File: src/rtl/pwm_mixer_n_if.sv
// pwm_mixer_n_if: encoder inputs and PWM/level outputs of the PWM mixer
`timescale 1ns/1ps
interface pwm_mixer_n_if #(
  parameter int CHANNELS = 3,
  parameter int WIDTH    = 8
);
  logic [CHANNELS-1:0]       enc_a;
  logic [CHANNELS-1:0]       enc_b;
  logic [CHANNELS-1:0]       pwm_out;
  logic [CHANNELS*WIDTH-1:0] level_out;
  logic                      period_start;
  modport master(output enc_a, enc_b, input pwm_out, level_out, period_start);
  modport slave(input enc_a, enc_b, output pwm_out, level_out, period_start);
endinterface

File: src/rtl/pwm_mixer_n.sv
// pwm_mixer_n: debounced quadrature encoders driving per-channel levels and shadowed PWM outputs
`timescale 1ns/1ps
module pwm_mixer_n #(
  parameter int CHANNELS = 3,
  parameter int WIDTH    = 8,
  parameter int HIST_LEN = 8,
  parameter int SATURATE = 1,
  parameter int STEP     = 1
) (
  input logic clk,
  input logic reset_n,
  pwm_mixer_n_if.slave bus
);
  localparam logic [WIDTH-1:0] MAX    = '1;
  localparam logic [WIDTH:0]   STEP_W = (WIDTH+1)'(STEP);
  logic [WIDTH-1:0] cnt;
  // shared free-running period counter
  always_ff @(posedge clk or negedge reset_n)
    if (!reset_n) cnt <= '0;
    else cnt <= cnt + 1'b1;
  assign bus.period_start = cnt == '0;
  for (genvar i = 0; i < CHANNELS; i++) begin : g_ch
    logic [HIST_LEN-1:0] hist_a, hist_b, ha_n, hb_n;
    logic                deb_a, deb_b, a_q;
    logic [WIDTH-1:0]    level, duty, up_v, dn_v;
    logic [WIDTH:0]      sum, diff;
    assign ha_n = {hist_a[HIST_LEN-2:0], bus.enc_a[i]};
    assign hb_n = {hist_b[HIST_LEN-2:0], bus.enc_b[i]};
    assign sum  = {1'b0, level} + STEP_W;
    assign diff = {1'b0, level} - STEP_W;
    assign up_v = (SATURATE != 0 && sum[WIDTH]) ? MAX : sum[WIDTH-1:0];
    assign dn_v = (SATURATE != 0 && diff[WIDTH]) ? '0 : diff[WIDTH-1:0];
    // debounce, detent decode, level update and duty shadow load at period wrap
    always_ff @(posedge clk or negedge reset_n)
      if (!reset_n) begin
        hist_a <= '0;
        hist_b <= '0;
        deb_a  <= 1'b0;
        deb_b  <= 1'b0;
        a_q    <= 1'b0;
        level  <= '0;
        duty   <= '0;
      end else begin
        hist_a <= ha_n;
        hist_b <= hb_n;
        deb_a  <= &ha_n ? 1'b1 : (~|ha_n ? 1'b0 : deb_a);
        deb_b  <= &hb_n ? 1'b1 : (~|hb_n ? 1'b0 : deb_b);
        a_q    <= deb_a;
        if (deb_a && !a_q) level <= deb_b ? dn_v : up_v;
        if (cnt == MAX) duty <= level;
      end
    assign bus.pwm_out[i]                 = cnt < duty;
    assign bus.level_out[i*WIDTH +: WIDTH] = level;
  end
endmodule

File: src/flat_wrapper.sv
// flat-port wrapper written by rule: the top's interface ports become plain ports
module pwm_mixer_n_flat 
#(
  parameter int CHANNELS = 3,
  parameter int WIDTH    = 8,
  parameter int HIST_LEN = 8,
  parameter int SATURATE = 1,
  parameter int STEP     = 1
)
  (clk, reset_n, bus_enc_a, bus_enc_b, bus_pwm_out, bus_level_out, bus_period_start);
  pwm_mixer_n_if #(.CHANNELS(CHANNELS), .WIDTH(WIDTH)) bus_i ();
  input logic clk;
  input logic reset_n;
  input wire logic [$bits(bus_i.enc_a)-1:0] bus_enc_a;
  input wire logic [$bits(bus_i.enc_b)-1:0] bus_enc_b;
  output wire logic [$bits(bus_i.pwm_out)-1:0] bus_pwm_out;
  output wire logic [$bits(bus_i.level_out)-1:0] bus_level_out;
  output wire logic [$bits(bus_i.period_start)-1:0] bus_period_start;
  assign bus_i.enc_a = bus_enc_a;
  assign bus_i.enc_b = bus_enc_b;
  assign bus_pwm_out = bus_i.pwm_out;
  assign bus_level_out = bus_i.level_out;
  assign bus_period_start = bus_i.period_start;
  pwm_mixer_n #(.CHANNELS(CHANNELS), .WIDTH(WIDTH), .HIST_LEN(HIST_LEN), .SATURATE(SATURATE), .STEP(STEP)) u_core (.clk(clk), .reset_n(reset_n), .bus(bus_i));
endmodule
File: config.mk
export PLATFORM = asap7
export DESIGN_NAME = pwm_mixer_n_flat
export DESIGN_NICKNAME = d
export VERILOG_FILES = /design/src/rtl/pwm_mixer_n_if.sv /design/src/rtl/pwm_mixer_n.sv /design/src/flat_wrapper.sv
export SDC_FILE = /design/constraint.sdc
export NUM_CORES = 1
export LEC_CHECK = 0
export ABC_AREA = 1
export BUFFER_PORTS_ARGS = -buffer_cell BUFx3_ASAP7_75t_R
export CAP_MARGIN = 20
export CELL_PAD_IN_SITES_DETAIL_PLACEMENT = 0
export CELL_PAD_IN_SITES_GLOBAL_PLACEMENT = 1
export CORE_MARGIN = 1
export CORE_UTILIZATION = 45
export CORNER = BC
export CTS_CLUSTER_DIAMETER = 20
export DETAILED_ROUTE_END_ITERATION = 6
export GPL_TIMING_DRIVEN = 0
export MAX_ROUTING_LAYER = M5
export PLACE_DENSITY_LB_ADDON = 0.1
export RECOVER_POWER = 50
export SLEW_MARGIN = 15
export SYNTH_ARGS = -nofsm -noshare
export SYNTH_HDL_FRONTEND = slang
export SYNTH_SLANG_ARGS = --single-unit
export TNS_END_PERCENT = 10
File: constraint.sdc
# times in ps, capacitances in fF
create_clock -name clk -period 310 [get_ports clk]
set_clock_uncertainty 10 [all_clocks]
set_input_delay 15.5 -clock clk [delete_from_list [all_inputs] [get_ports clk]]
set_output_delay 15.5 -clock clk [all_outputs]
set_load 5 [all_outputs]
==> metrics.cfg <==
[sta]
whs_ps = 4.792
hold_violations = 0
finalSetupTns_ps = 0
worstMarginPinSlew_ps = 149.7
finalCriticalPeriod_ps = 258.0
fmax_mhz = 3877
grt_setup_unrepaired = false
slew_viol_final = 0
period_share_pct = 83.21
finalSetupViolCount = 0
max_slew_margin_pct = 53.22

[setup_path]
crit_required_ps = 285
start_kind = flip-flop
cp_max_fo = 6
crit_chain = INVx1, NOR2x1, MAJx2, OA21x2, OA21x2, BUFx3
critPathArrivalTime_ps = 232
crit_top_cell = OA21x2
cp_slowest_cell = DFFASRHQNx1
crit_family = flip-flops
path_buf_inv = 2
crit_path_max_incr_delay_ps = 66
end_kind = primary output
crit_type = reg -> out

[power_and_ir_drop]
power_density_nw_per_um2 = 13880
switching_share_pct = 45.28
p_sw_uw = 693.9
power_frac_clock_pct = 18.7
p_int_uw = 838.6
leakage_nw = 58.21
peakVddDrop_mv = 3.976
combPwrFrac_pct = 47.6
seqPwrFrac_pct = 33.6

[floorplan]
die_h_microns = 16.51
floorplan.initialDensity_pct = 45.76
core_sq_um = 207.1
dieArea_sq_um = 272.6
io_pins = 36
core.rowCount = 53
die_w_microns = 16.51

[placement]
dpl_cell_area_sq_um = 106.2
io_buffers = 35
globalplace.congestion = 0.5888
numPlacedInstances = 897
dp_hpwl_mm = 1.229

[finish]
drive_gt1_share_pct = 28.03
mostFrequentLayoutCell = INVx1
antenna_cells = 0
final_nets = 845
nFillCells = 1094
design_area_sq_um = 110.4
fin_cells = 948
final_cell_mix = INVx1 (114), DFFASRHQNx1 (107), TIEHIx1 (107)
postLayoutCoreUtil_pct = 53.32
area_delta_synth_final_pct = 16.51

[global_routing]
overflow = 0
grt.total_usage_pct = 9.997
grt_pass1_wl_mm = 2.697
grt_max_degree = 43
grt_pass1_vias = 5666

[synth]
ys_ff_latch = 107
synth_comb_area_leader = simple AND/OR/NAND/NOR gates
avgSynthCellArea_sq_um = 0.1463
yosys.area_share.xor_xnor_pct = 6.431
synth_cell_types = 38
yosysSeqAreaShare_pct = 42.80
yosys.area_share.adder_pct = 1.662
synth_simple_gate_area_share_pct = 26.62
synth_compound_area_share_pct = 12.86
yosysWarningCount = 1
synth_cells = 648
synth_area_sq_um = 94.77

[cts]
cts_root_buf = BUFx4
postCtsHoldBufs = 35
post_cts_resized = 0
clock_latency_ps = 52
cts_tree = done
cts_setup_buffers = 0
clkTransAtPathRegs_ps = 25
cts_buffers = 9
cts_num_sinks = 107
cts_buffer_depth = 2
htree_levels = 3

[routing]
ant_nets = 0
drtPass1Iterations = 4
drt_iter0_drc = 81
route.vias.total = 5751
drcViolationCount = 0
vias_per_cell = 6.066
drt-total-wl_mm = 1.610
wire_per_inst_microns = 1.698

[min_path]
hp-class = in -> async

[run_status]
status = finished, final reports clean

[run]
maxCapViolations = 0

-- worst reg2reg max path, delay by kind of cell, from the launching register on --
kind	cells	stage delay, ps
simple gates	5	96
flops	1	65
buf+inv	1	23
compound gates	1	15
-- final timing paths --
path	start	end	slack, ps	cells past startpoint
worst max-delay path	u_core.cnt[0]$_DFF_PN0_	bus_pwm_out[2]	52	6
worst min-delay path	reset_n	u_core.cnt[2]$_DFF_PN0_	5	5
worst max register to register	u_core.cnt[0]$_DFF_PN0_	u_core.g_ch[1].duty[5]$_DFFE_PN0P_	88	7
worst min register to register	u_core.g_ch[0].hist_a[3]$_DFF_PN0_	u_core.g_ch[0].hist_a[4]$_DFF_PN0_	22	1
max in group asynchronous	reset_n	u_core.g_ch[0].hist_a[0]$_DFF_PN0_	216	6
min in group clk	bus_enc_a[1]	u_core.g_ch[1].hist_a[0]$_DFF_PN0_	10	6
-- final cells by class --
cell class / instances / area (sq um) / area share, %
Timing Repair Buffer: 72 / 5.657 / 5.123
Clock inverter: 7 / 1.341 / 1.215
Buffer: 28 / 3.543 / 3.209
Sequential cell: 107 / 40.56 / 36.74
Clock buffer: 9 / 0.9185 / 0.8319
Tap cell: 106 / 3.091 / 2.799
Tie cell: 107 / 4.680 / 4.239
Multi-Input combinational cell: 390 / 45.08 / 40.83
Inverter: 122 / 5.540 / 5.018
-- synthesized netlist by cell type --
master       instances  area [sq um]
AND2x2              13         1.137
AND2x4               1        0.1458
AND3x1               8        0.6998
AND4x1              13         1.327
AND4x2               1        0.1166
AND5x1               1        0.1166
AO21x1              17         1.487
AO22x1               1        0.1312
AOI21x1             35         4.082
BUFx12f              2        0.5249
BUFx16f              2        0.6415
BUFx2               11        0.8019
BUFx3                4        0.3499
BUFx4f               1        0.1166
BUFx5                2        0.2333
BUFx6f               6        0.8748
DFFASRHQNx1        107         40.56
INVx1              114         4.986
INVx2                7        0.4082
INVx8                1        0.1458
MAJx2               12         1.575
NAND2x1             67         5.861
NAND2x2             23         3.353
NAND3x1             29         4.651
NAND3x2              2        0.5832
NOR2x1              46         4.024
NOR2x2               3        0.4374
NOR3x1               2        0.3208
NOR3x2               2        0.5832
OA21x2              13         1.327
OAI21x1             43         5.016
OAI22x1              1        0.1458
OR2x2                4        0.3499
OR3x1                1       0.08748
OR4x1               14         1.429
TIEHIx1              1       0.04374
XNOR2x2             12         1.925
XOR2x2              26         4.170
-- power groups by stage --
stage	Sequential [mW]	Combinational [mW]	Clock (mW)
2_1_floorplan	0.521	0.605	0
3_3_place_gp	0.528	0.720	0
3_5_place_dp	0.528	0.729	0
4_1_cts	0.516	0.740	0.294
5_1_grt	0.520	0.768	0.305
6_report	0.515	0.730	0.287
-- cells by family (layout without fill, tap and decap cells) --
group	Yosys count	after routing
buf+inv	150	238
xor+xnor	38	38
fa+ha+maj	12	12
simple gates	230	230
compound gates	110	110
flops	107	107
other cells	1	107
-- flip-flops by register name, summed over array words and instances (netlist names) --
signal,count
u_core.g_ch.deb_b,3
u_core.g_ch.level,24
u_core.g_ch.a_q,3
u_core.g_ch.hist_a,21
u_core.g_ch.duty,24
u_core.cnt,8
u_core.g_ch.deb_a,3
u_core.g_ch.hist_b,21
-- metal layers --
metal	routed length, microns	global-route usage [%]	vias up
M1	-	-	2290
M5	37	1.960	0
M3	837	16.06	162
M6	0	-	0
M7	0	-	-
M2	664	17.89	3264
M4	71	1.466	35
-- stage by stage --
| stage | worst slack, ps | total power, mW |
|---|---|---|
| 2_1_floorplan | 107.2 | 1.126 |
| 3_3_place_gp | 95.37 | 1.247 |
| 3_5_place_dp | 95.07 | 1.257 |
| 4_1_cts | 51.13 | 1.549 |
| 5_1_grt | 44.29 | 1.594 |
| 6_report | 52.04 | 1.533 |
Power figures use the tool's default switching activity.
